**src/rtl/memory_port_arbiter.sv**
```systemverilog
// memory_port_arbiter: shares one single-port data memory between the core
// memory controller (core_*) and an external DMA/debug master (dma_*).
//   - Zero-latency combinational grant; mem_* driven from the granted side.
//   - Lock handshake keeps ownership across read-modify-write pairs.
//   - DMA starvation counter lets DMA win a conflict after STARVE_LIMIT
//     consecutive denied cycles.
//   - Read data returns one cycle after the grant, steered by a read tag.
// Ports:
//   clock, reset            system clock, async active-high reset
//   core_* / dma_*          requester ports (req/write/lock/addr/wdata/be in,
//                           gnt/rvalid/rdata out)
//   mem_*                   memory backend (en/we/addr/wdata/be out, rdata in)
// Optional build macro MEMORY_PORT_ARBITER_PERF_COUNTERS_EN adds
//   perf_core_grants, perf_dma_grants, perf_conflict_cycles (32-bit, wrapping).
module memory_port_arbiter #(
  parameter int unsigned ADDR_WIDTH   = 30,
  parameter int unsigned DATA_WIDTH   = 32,
  parameter int unsigned STARVE_LIMIT = 4
) (
  input  logic                    clock,
  input  logic                    reset,
  input  logic                    core_req,
  input  logic                    core_write,
  input  logic                    core_lock,
  input  logic [ADDR_WIDTH-1:0]   core_addr,
  input  logic [DATA_WIDTH-1:0]   core_wdata,
  input  logic [DATA_WIDTH/8-1:0] core_be,
  output logic                    core_gnt,
  output logic                    core_rvalid,
  output logic [DATA_WIDTH-1:0]   core_rdata,
  input  logic                    dma_req,
  input  logic                    dma_write,
  input  logic                    dma_lock,
  input  logic [ADDR_WIDTH-1:0]   dma_addr,
  input  logic [DATA_WIDTH-1:0]   dma_wdata,
  input  logic [DATA_WIDTH/8-1:0] dma_be,
  output logic                    dma_gnt,
  output logic                    dma_rvalid,
  output logic [DATA_WIDTH-1:0]   dma_rdata,
  output logic                    mem_en,
  output logic                    mem_we,
  output logic [ADDR_WIDTH-1:0]   mem_addr,
  output logic [DATA_WIDTH-1:0]   mem_wdata,
  output logic [DATA_WIDTH/8-1:0] mem_be,
  input  logic [DATA_WIDTH-1:0]   mem_rdata
`ifdef MEMORY_PORT_ARBITER_PERF_COUNTERS_EN
  ,
  output logic [31:0]             perf_core_grants,
  output logic [31:0]             perf_dma_grants,
  output logic [31:0]             perf_conflict_cycles
`endif
);

  localparam int unsigned CNT_W = 4;

  typedef enum logic [1:0] {
    ST_IDLE        = 2'd0,
    ST_CORE_LOCKED = 2'd1,
    ST_DMA_LOCKED  = 2'd2
  } state_e;

  state_e                  state_q, state_d;
  logic [CNT_W-1:0]        starve_q, starve_d;
  logic                    rd_core_q, rd_dma_q;
  logic [DATA_WIDTH-1:0]   core_rdata_q, dma_rdata_q;
  logic                    dma_starved;

  assign dma_starved = (starve_q >= CNT_W'(STARVE_LIMIT));

  // Grant and next-state; grants are forced low while reset is asserted.
  always_comb begin
    core_gnt = 1'b0;
    dma_gnt  = 1'b0;
    state_d  = state_q;
    if (!reset) begin
      case (state_q)
        ST_IDLE: begin
          if (core_req && dma_req) begin
            if (dma_starved) dma_gnt  = 1'b1;
            else             core_gnt = 1'b1;
          end else begin
            core_gnt = core_req;
            dma_gnt  = dma_req;
          end
        end
        ST_CORE_LOCKED: core_gnt = core_req;
        ST_DMA_LOCKED:  dma_gnt  = dma_req;
        default:        state_d  = ST_IDLE;
      endcase
      // Owner's lock bit on a granted access decides whether ownership persists.
      if (core_gnt)     state_d = core_lock ? ST_CORE_LOCKED : ST_IDLE;
      else if (dma_gnt) state_d = dma_lock ? ST_DMA_LOCKED : ST_IDLE;
    end
  end

  // Starvation counter: counts denied DMA cycles, saturating.
  always_comb begin
    starve_d = starve_q;
    if (dma_gnt || !dma_req)        starve_d = '0;
    else if (starve_q != {CNT_W{1'b1}}) starve_d = starve_q + CNT_W'(1);
  end

  // Memory request mux follows the granted side.
  always_comb begin
    mem_en    = core_gnt | dma_gnt;
    mem_we    = 1'b0;
    mem_addr  = core_addr;
    mem_wdata = core_wdata;
    mem_be    = core_be;
    if (dma_gnt) begin
      mem_we    = dma_write;
      mem_addr  = dma_addr;
      mem_wdata = dma_wdata;
      mem_be    = dma_be;
    end else if (core_gnt) begin
      mem_we    = core_write;
    end
  end

  // Returning port sees memory data directly; the other holds its last value.
  assign core_rvalid = rd_core_q;
  assign dma_rvalid  = rd_dma_q;
  assign core_rdata  = rd_core_q ? mem_rdata : core_rdata_q;
  assign dma_rdata   = rd_dma_q  ? mem_rdata : dma_rdata_q;

  always_ff @(posedge clock or posedge reset) begin
    if (reset) begin
      state_q      <= ST_IDLE;
      starve_q     <= '0;
      rd_core_q    <= 1'b0;
      rd_dma_q     <= 1'b0;
      core_rdata_q <= '0;
      dma_rdata_q  <= '0;
    end else begin
      state_q   <= state_d;
      starve_q  <= starve_d;
      rd_core_q <= core_gnt & ~core_write;
      rd_dma_q  <= dma_gnt & ~dma_write;
      if (rd_core_q) core_rdata_q <= mem_rdata;
      if (rd_dma_q)  dma_rdata_q  <= mem_rdata;
    end
  end

`ifdef MEMORY_PORT_ARBITER_PERF_COUNTERS_EN
  logic [31:0] perf_core_q, perf_dma_q, perf_conf_q;
  logic        conflict;

  // Conflict: both requesting, or the non-owner requesting while locked out.
  assign conflict = (core_req && dma_req) ||
                    (state_q == ST_CORE_LOCKED && dma_req) ||
                    (state_q == ST_DMA_LOCKED && core_req);

  always_ff @(posedge clock or posedge reset) begin
    if (reset) begin
      perf_core_q <= '0;
      perf_dma_q  <= '0;
      perf_conf_q <= '0;
    end else begin
      if (core_gnt) perf_core_q <= perf_core_q + 32'd1;
      if (dma_gnt)  perf_dma_q  <= perf_dma_q + 32'd1;
      if (conflict) perf_conf_q <= perf_conf_q + 32'd1;
    end
  end

  assign perf_core_grants     = perf_core_q;
  assign perf_dma_grants      = perf_dma_q;
  assign perf_conflict_cycles = perf_conf_q;
`endif

endmodule
```
**config.mk**
```make
export PLATFORM = ihp-sg13g2
export DESIGN_NAME = memory_port_arbiter
export DESIGN_NICKNAME = d
export VERILOG_FILES = /design/src/rtl/memory_port_arbiter.sv
export SDC_FILE = /design/constraint.sdc
export NUM_CORES = 1
export LEC_CHECK = 0
export BUFFER_PORTS_ARGS = -buffer_cell sg13g2_buf_4
export CAP_MARGIN = 20
export CORE_MARGIN = 24
export CORE_UTILIZATION = 38
export CTS_BUF_LIST = sg13g2_buf_16
export DETAILED_ROUTE_END_ITERATION = 8
export MAX_ROUTING_LAYER = Metal4
export PLACE_DENSITY = 0.75
export RECOVER_POWER = 100
export SLEW_MARGIN = 40
export SYNTH_ARGS = -nofsm -noshare
export SYNTH_HDL_FRONTEND = slang
export SYNTH_SLANG_ARGS = --single-unit
```
**constraint.sdc**
```tcl
create_clock -name clock -period 3.05 [get_ports clock]
set_input_delay 0.61 -clock clock [delete_from_list [all_inputs] [get_ports clock]]
set_output_delay 0.61 -clock clock [all_outputs]
set_load 0.05 [all_outputs]
```
==> results of run 1 <==
-- layout make-up --
class | instances | share of cell area (%)
repair buffers | 337 | 34.3
flip-flops and latches | 72 | 32.9
multi-input cells | 162 | 24.9
clock buffers | 17 | 7.20
clock inverters | 8 | 0.406
inverters | 7 | 0.356
-- worst max-delay path, cell delays in order --
cell and delay, ns:
dlygate4sd2_1 0.18, nand2b_1 0.09, nor3_2 0.11, or2_1 0.19
buf_1 0.23, buf_1 0.25, mux2_1 0.21, buf_1 0.19
-- routing by layer --
layer   GRT usage (%)  wire length, um  up-vias
Metal1              -                -     1665
Metal2           28.5            15000     1604
Metal3           14.2             9590       43
Metal4         0.0714              278        0
Metal5              -                0        -
-- worst min path at each step --
stage                     start           to  cells past startpoint
detailed placement  starve_q[0]  starve_q[0]                      1
global placement    starve_q[0]  starve_q[0]                      1
finish              starve_q[0]  starve_q[0]                      1
global route        starve_q[0]  starve_q[0]                      1
floorplan           starve_q[0]  starve_q[0]                      1
CTS                 starve_q[0]  starve_q[0]                      1
-- power by group --
part	switching (uW)	internal (uW)	total, uW
combinational	823	389	1210
sequential	45.6	1620	1670
clock	324	810	1130
-- per-stage QoR --
step	utilization, %	cells
2_1_floorplan	-	257
3_3_place_gp	65.0	578
3_5_place_dp	65.0	578
4_1_cts	69.9	603
5_1_grt	63.9	603
6_report	63.9	603
-- state kept, by name (all words and copies together) (netlist names) --
signal and cells:
core_rdata_q 32, dma_rdata_q 32, starve_q 4, state_q 2, core_rvalid 1, dma_rvalid 1
-- logic make-up after synthesis --
kind of cell | share of synthesized area [%]
compound gates | 1.53
buf+inv | 5.03
flops | 54.1
mux | 36.4
simple gates | 2.95
-- cells in the final DEF, fill, tap and decap left out --
cell type | netlist | final
buf_4 | 0 | 163
buf_16 | 2 | 17
nor3_2 | 1 | 1
nand2b_1 | 3 | 3
dlygate4sd2_1 | 0 | 6
o21ai_1 | 8 | 8
dfrbpq_1 | 72 | 72
buf_1 | 8 | 168
nor2b_2 | 1 | 1
nor3_1 | 3 | 3
a21oi_1 | 3 | 3
or2_1 | 1 | 1
inv_1 | 7 | 15
nor2_1 | 6 | 6
nand3_1 | 2 | 2
mux2_1 | 121 | 121
and3_1 | 1 | 1
mux2_2 | 9 | 9
nand2_1 | 2 | 3
==> flow_summary.ini, run 1 <==
[synth]
yosys_register_bits = 72
syn_avg_cell_area_um2 = 25.4
syn_nets = 429
synth_largest_area_cell = dfrbpq_1
yosysMostFrequentCell = mux2_1
synth_cell_types = 19
syn_area_um2 = 6520
synth_top_area_share_pct = 54.1
seq_area_frac_synth_pct = 54.1
synth_area_leaders = dfrbpq_1 (54%), mux2_1 (34%), mux2_2 (2.8%), buf_8 (2.2%), buf_16 (1.4%)
ys_warn_count = 1
synth_common_cells = mux2_1 (121), dfrbpq_1 (72), mux2_2 (9), buf_1 (8), o21ai_1 (8)
yosys_most_used_dff = dfrbpq_1
syn_inst = 257

[setup_path]
path_class = input port to output pin
r2r-start = core_rvalid
worst-path-max-fanout = 8
cp-end-kind = output pin
startpoint_type = input port
critPathArrivalTime_ns = 2.07
ff2ff_path_depth = 3
crit_path_end = mem_addr[2]
cp-startpoint = core_req
crit_required_ns = 2.44
r2r-end = core_rdata_q[14]
rrSetupSlack_ns = 1.88

[power_and_ir_drop]
power_density_nw_per_um2 = 374
ir_worst_vdd_v = 0.00294
power_leakage_uw = 0.484
design_power_total_uw = 4010

[timing]
timing.final.crit_share_pct = 87.9
tightest_slew_ns = 0.270
drv_fanout = 1
skew_ns = 0.00846
maxSlewViolCount = 0
timing.final.ws_setup_ns = 0.368
fmax_mhz = 373
finalHoldViolations = 0
timing.hold.ws_ns = 0.299
setup_viol = 0
rsz0062_at_grt = no
final.min_clock_period_ns = 2.68
setup_tns_ns = 0
max-slew-margin-rel_pct = 89.2

[detailed_routing]
viasPerCell = 5.49
via_count = 3312
ant_nets = 0
drt_wl_total_um = 24800
drt_iter0_markers = 115
drc = 0
firstDrtPassIters = 4
routedWlPerCell_um = 41.2

[flow_run]
max_cap_viol_count = 0

[clock_tree]
root_buffer = buf_16
clkLatencyLatePin_ns = 0.21
cts_buffer_depth = 2
htreeDepth = 4
cts_buffers = 17
hold_buffers = 0
cts_sinks = 72
ctsResizeCount = 0
postCtsSetupBuffers = 0
clkTransAtPathRegs_ns = 0.02
cts_tree = done

[die]
n_tap_cell = 0
die_h_um = 179
row_count = 34
initial_core_util_pct = 38.9
die_w_um = 179
ios = 308
dieArea_um2 = 32000
core_um2 = 16800

[placed_design]
dpl.hpwl_um = 21900
post-place-ws_ns = 0.548
gp_congestion = 0.771
dpl_cell_area_um2 = 10900
io_buffers = 307

[layout]
diodes = 0
seq_area_um2 = 3530
multiInputGateArea_um2 = 2660
nFillCells = 817
final_area_um2 = 10700
nets = 769
areaGrowthSynthToFinish_pct = 64.3
drive_gt1_share_pct = 31.7

[grt]
grt_max_degree = 17
grt_pass1_vias = 3636
grt-ovfl-total = 0
grt_antenna_before_repair = 0
grtUsageTotal_pct = 14.3
grt_pass1_wl_um = 33500

[outcome]
status = finished with violations
failed_checks = max-fanout violations

[worst_hold_path]
hp-class = flip-flop to flip-flop
Power figures use the tool's default switching activity.
==> inputs of run 2 (changes only) <==
--- a/config.mk
+++ b/config.mk
@@ -7,6 +7,5 @@
 export LEC_CHECK = 0
 export BUFFER_PORTS_ARGS = -buffer_cell sg13g2_buf_4
-export CAP_MARGIN = 20
-export CORE_MARGIN = 24
+export CORE_MARGIN = 35
 export CORE_UTILIZATION = 38
 export CTS_BUF_LIST = sg13g2_buf_16
==> constraint.sdc (replaced) <==
create_clock -name clock -period 3.05 [get_ports clock]
set_input_delay 0.1525 -clock clock [delete_from_list [all_inputs] [get_ports clock]]
set_output_delay 0.1525 -clock clock [all_outputs]
set_load 0.05 [all_outputs]
==> flow_summary.ini, run 2 (synthesized netlist as in run 1, its figures left out) <==
[setup_path]
crit_required_ns = 2.90
path_class = flip-flop to output pin
crit_family = buffers and inverters
path_common_cell = buf_1
cp-end-kind = output pin
startpoint_type = flip-flop
rrSetupSlack_ns = 1.80
path_buf_inv = 4
worst-path-max-fanout = 8
crit_path_cell_trace = nand2b_1 -> nor3_1 -> or2_1 -> buf_1 -> buf_1 -> buf_1 -> mux2_2 -> buf_1
slowest_delay_ns = 0.26
critPathArrivalTime_ns = 2.03
crit_path_top_delay_cell = buf_1

[power_and_ir_drop]
power_leakage_uw = 0.453
power_density_nw_per_um2 = 376
ir_worst_vdd_v = 0.00931
design_power_total_uw = 4030

[timing]
setup_tns_ns = 0
tightest_slew_ns = 0.307
fmax_mhz = 457
max-slew-margin-rel_pct = 87.8
rsz0062_at_grt = no
timing.final.crit_share_pct = 71.7
setup_viol = 0
finalHoldViolations = 0
final.min_clock_period_ns = 2.19
timing.hold.ws_ns = 0.0764
maxSlewViolCount = 0
skew_ns = 0.00568
drv_fanout = 1

[die]
dieArea_um2 = 40400
die_w_um = 201
core_um2 = 16300
die_h_um = 201
ios = 308
row_count = 33
n_tap_cell = 0
initial_core_util_pct = 40.1

[layout]
diodes = 0
areaGrowthSynthToFinish_pct = 64.3
layout_common_cells = buf_4 (170), buf_1 (167), mux2_1 (121)
top_regs = core_rdata_q: 32 flops, dma_rdata_q: 32 flops, starve_q: 4 flops
drive_gt1_share_pct = 32.8
final_common_cell = buf_4
nets = 769

[placed_design]
gp_congestion = 0.832
io_buffers = 307
dpl.hpwl_um = 26000

[detailed_routing]
drt_wl_total_um = 28500
routedWlPerCell_um = 47.3
drt_iter0_markers = 134
viasPerCell = 5.49
firstDrtPassIters = 4
via_count = 3312
ant_nets = 0
drc = 0

[clock_tree]
ctsResizeCount = 0
cts_buffers = 17
hold_buffers = 0
cts_tree = done
htreeDepth = 4
cts_buffer_depth = 2
cts_sinks = 72
clkLatencyLatePin_ns = 0.21
postCtsSetupBuffers = 0
root_buffer = buf_16
clkTransAtPathRegs_ns = 0.02

[outcome]
status = finished with violations
failed_checks = max-fanout violations

[grt]
grt-ovfl-total = 0
grt_pass1_vias = 3689
grt_pass1_wl_um = 37300
grt_antenna_before_repair = 0
grt_max_degree = 17
grtUsageTotal_pct = 12.7

[worst_hold_path]
hp-class = input port to flip-flop

[flow_run]
max_cap_viol_count = 0
## run 2: area by class of cell
| cell class | instances | area, um2 |
|---|---|---|
| fillers | 792 | 5570 |
| repair buffers | 337 | 3680 |
| flip-flops and latches | 72 | 3530 |
| multi-input cells | 162 | 2660 |
| clock buffers | 17 | 771 |
| clock inverters | 8 | 43.5 |
| inverters | 7 | 38.1 |
## run 2: final timing paths
check / endpoint / startpoint / depth (start not counted)
max: mem_be[2] / state_q[1] / 8
min: dma_rvalid / dma_write / 2
max reg2reg: core_rdata_q[31] / core_rvalid / 4
min reg2reg: state_q[1] / state_q[1] / 2
max in group asynchronous: core_rdata_q[12] / reset / 6
min in group asynchronous: state_q[1] / reset / 3
## run 2: layer usage
layer	global-route usage, %	vias to the layer above	wire length, um
Metal1	-	1666	-
Metal2	24.3	1620	16500
Metal3	13.4	26	11800
Metal4	0	0	249
Metal5	-	-	0
## run 2: worst reg2reg max path, delay by kind of cell, from the launching register on
family / cells / stage delay, ns
buffers and inverters: 3 / 0.71
muxes: 1 / 0.21
DFF: 1 / 0.21
## run 2: power by group
part	internal, uW	total [uW]	switching (uW)
sequential	1620	1670	52.3
combinational	389	1230	838
clock	810	1130	318
## run 2: per-stage QoR
| stage | worst slack (ns) | cell area (um2) | cells | util, % |
|---|---|---|---|---|
| final | 0.863 | 10700 | 603 | 65.8 |
| after floorplan | 0.630 | 6520 | 257 | - |
| after global routing | 0.726 | 10700 | 603 | 65.8 |
| after global placement | 1.31 | 10900 | 578 | 67.0 |
| after detailed placement | 1.24 | 10900 | 578 | 67.0 |
| after CTS | 0.997 | 11700 | 603 | 72.0 |
==> inputs of run 3 (changes only) <==
- ABC_AREA: not set -> 1
- CORE_UTILIZATION: 38 -> 39
- clock period: 3.05 -> 1.8 ns (I/O delays scaled with it)
==> flow_summary.ini, run 3 <==
[outcome]
status = finished with violations
failed_checks = max-fanout violations

[clock_tree]
clkTransAtPathRegs_ns = 0.02
hold_buffers = 0
clkLatencyLatePin_ns = 0.22
cts_tree = done
cts_buffers = 17
root_buffer = buf_16
htreeDepth = 4
postCtsSetupBuffers = 0
cts_buffer_depth = 2
ctsResizeCount = 0
cts_sinks = 72

[synth]
synth_cell_types = 17
synth_common_cells = nand2_1 (145), dfrbpq_1 (72), nand3_1 (71), mux2_1 (64), buf_2 (12)
syn_nets = 585
ys_warn_count = 1
yosysMostFrequentCell = nand2_1
syn_avg_cell_area_um2 = 17.0
syn_area_um2 = 7020
synth_largest_area_cell = dfrbpq_1
seq_area_frac_synth_pct = 50.3
synth_area_leaders = dfrbpq_1 (50%), mux2_1 (17%), nand2_1 (15%), nand3_1 (9.2%), buf_4 (2.3%)
synth_top_area_share_pct = 50.3
yosys_register_bits = 72
syn_inst = 413
yosys_most_used_dff = dfrbpq_1

[setup_path]
critPathArrivalTime_ns = 1.55
rrSetupSlack_ns = 0.76
ff2ff_path_depth = 8
crit_path_end = mem_wdata[16]
worst-path-max-fanout = 8
r2r-end = state_q[1]
startpoint_type = flip-flop
path_class = flip-flop to output pin
r2r-start = state_q[1]
cp-end-kind = output pin
crit_required_ns = 1.71
cp-startpoint = state_q[0]

[flow_run]
max_cap_viol_count = 0

[timing]
setup_tns_ns = 0
tightest_slew_ns = 0.296
fmax_mhz = 608
rsz0062_at_grt = no
timing.final.crit_share_pct = 91.3
maxSlewViolCount = 0
final.min_clock_period_ns = 1.64
setup_viol = 0
finalHoldViolations = 0
skew_ns = 0.00936
max-slew-margin-rel_pct = 88.2
drv_fanout = 1

[layout]
top_regs = core_rdata_q: 32 flops, dma_rdata_q: 32 flops, starve_q: 4 flops
areaGrowthSynthToFinish_pct = 62.7
drive_gt1_share_pct = 28.3
final_common_cell = buf_4
nets = 935
final_area_um2 = 11400
nFillCells = 858
diodes = 0
layout_common_cells = buf_4 (184), buf_1 (174), nand2_1 (147)

[detailed_routing]
top_layer = Metal4
metal3_length_um = 15400
drt_iter0_markers = 213
ant_nets = 0
firstDrtPassIters = 4
viasPerCell = 5.53
drt_wl_total_um = 30900
metal4_wirelength_um = 547
wl_metal2_um = 14900
drc = 0
routedWlPerCell_um = 40.2
via_count = 4252

[worst_hold_path]
hp-start = dma_write
hp-class = input port to flip-flop

[grt]
grt_antenna_before_repair = 0
grt_pass1_vias = 4539
grt_pass1_wl_um = 41900
grt-ovfl-total = 0
grtUsageTotal_pct = 13.1
grt_max_degree = 17

[power_and_ir_drop]
power_density_nw_per_um2 = 613
power_leakage_uw = 0.467
ir_worst_vdd_v = 0.00668

[die]
row_count = 34
die_h_um = 204
dieArea_um2 = 41700
die_w_um = 204
initial_core_util_pct = 40.8
n_tap_cell = 0
ios = 308
core_um2 = 17200

[placed_design]
gp_congestion = 0.846
dpl_cell_area_um2 = 11500
dpl.hpwl_um = 27400
io_buffers = 307
## run 3: worst min path at each step
stage	cells past startpoint	to	slack, ns
detailed placement	2	dma_rvalid	0.23
CTS	2	dma_rvalid	0.003
global route	2	dma_rvalid	0.009
finish	2	dma_rvalid	0.02
floorplan	1	core_rvalid	0.15
global placement	2	dma_rvalid	0.23
## run 3: area by class of cell
cell class,count,area [um2],share of cell area [%]
multi-input cells,300,3040,26.7
clock buffers,17,771,6.75
repair buffers,363,3980,34.8
clock inverters,8,43.5,0.381
flip-flops and latches,72,3530,30.9
inverters,9,56.2,0.492
## run 3: cells by family after synthesis
kind of cell	count (synthesis)	synth area share (%)
compound gates	3	0.388
buf+inv	41	6.26
flops	72	50.3
mux	64	16.5
simple gates	233	26.6
## run 3: metal layers
layer,GRT usage [%],vias to the layer above
Metal1,-,2126
Metal2,20.9,2060
Metal3,17.3,66
Metal4,0.196,0
Metal5,-,-
## run 3: critical path: stages, from the launching register on
cell and delay (ns):
dfrbpq_1 0.19, inv_2 0.04, nand2_2 0.06, nor2_2 0.10, buf_1 0.17, buf_1 0.19
buf_1 0.19, nand3_1 0.12, nand2_1 0.06, buf_1 0.23
## run 3: report_power, final
group / internal, uW / switching, uW / total (uW)
clock: 1370 / 545 / 1920
combinational: 666 / 1590 / 2250
sequential: 2760 / 82.0 / 2840
## run 3: through the flow
step | setup slack (ns) | utilization (%) | total power, uW | cells | hold WS, ns
5_1_grt | 0.0579 | 66.4 | 7250 | 769 | 0.00936
2_1_floorplan | 0.222 | - | 4350 | 413 | 0.146
4_1_cts | 0.221 | 71.5 | 7450 | 769 | 0.00291
6_report | 0.156 | 66.4 | 7010 | 769 | 0.0152
3_5_place_dp | 0.439 | 66.8 | 5510 | 744 | 0.230
3_3_place_gp | 0.517 | 66.8 | 5470 | 744 | 0.228
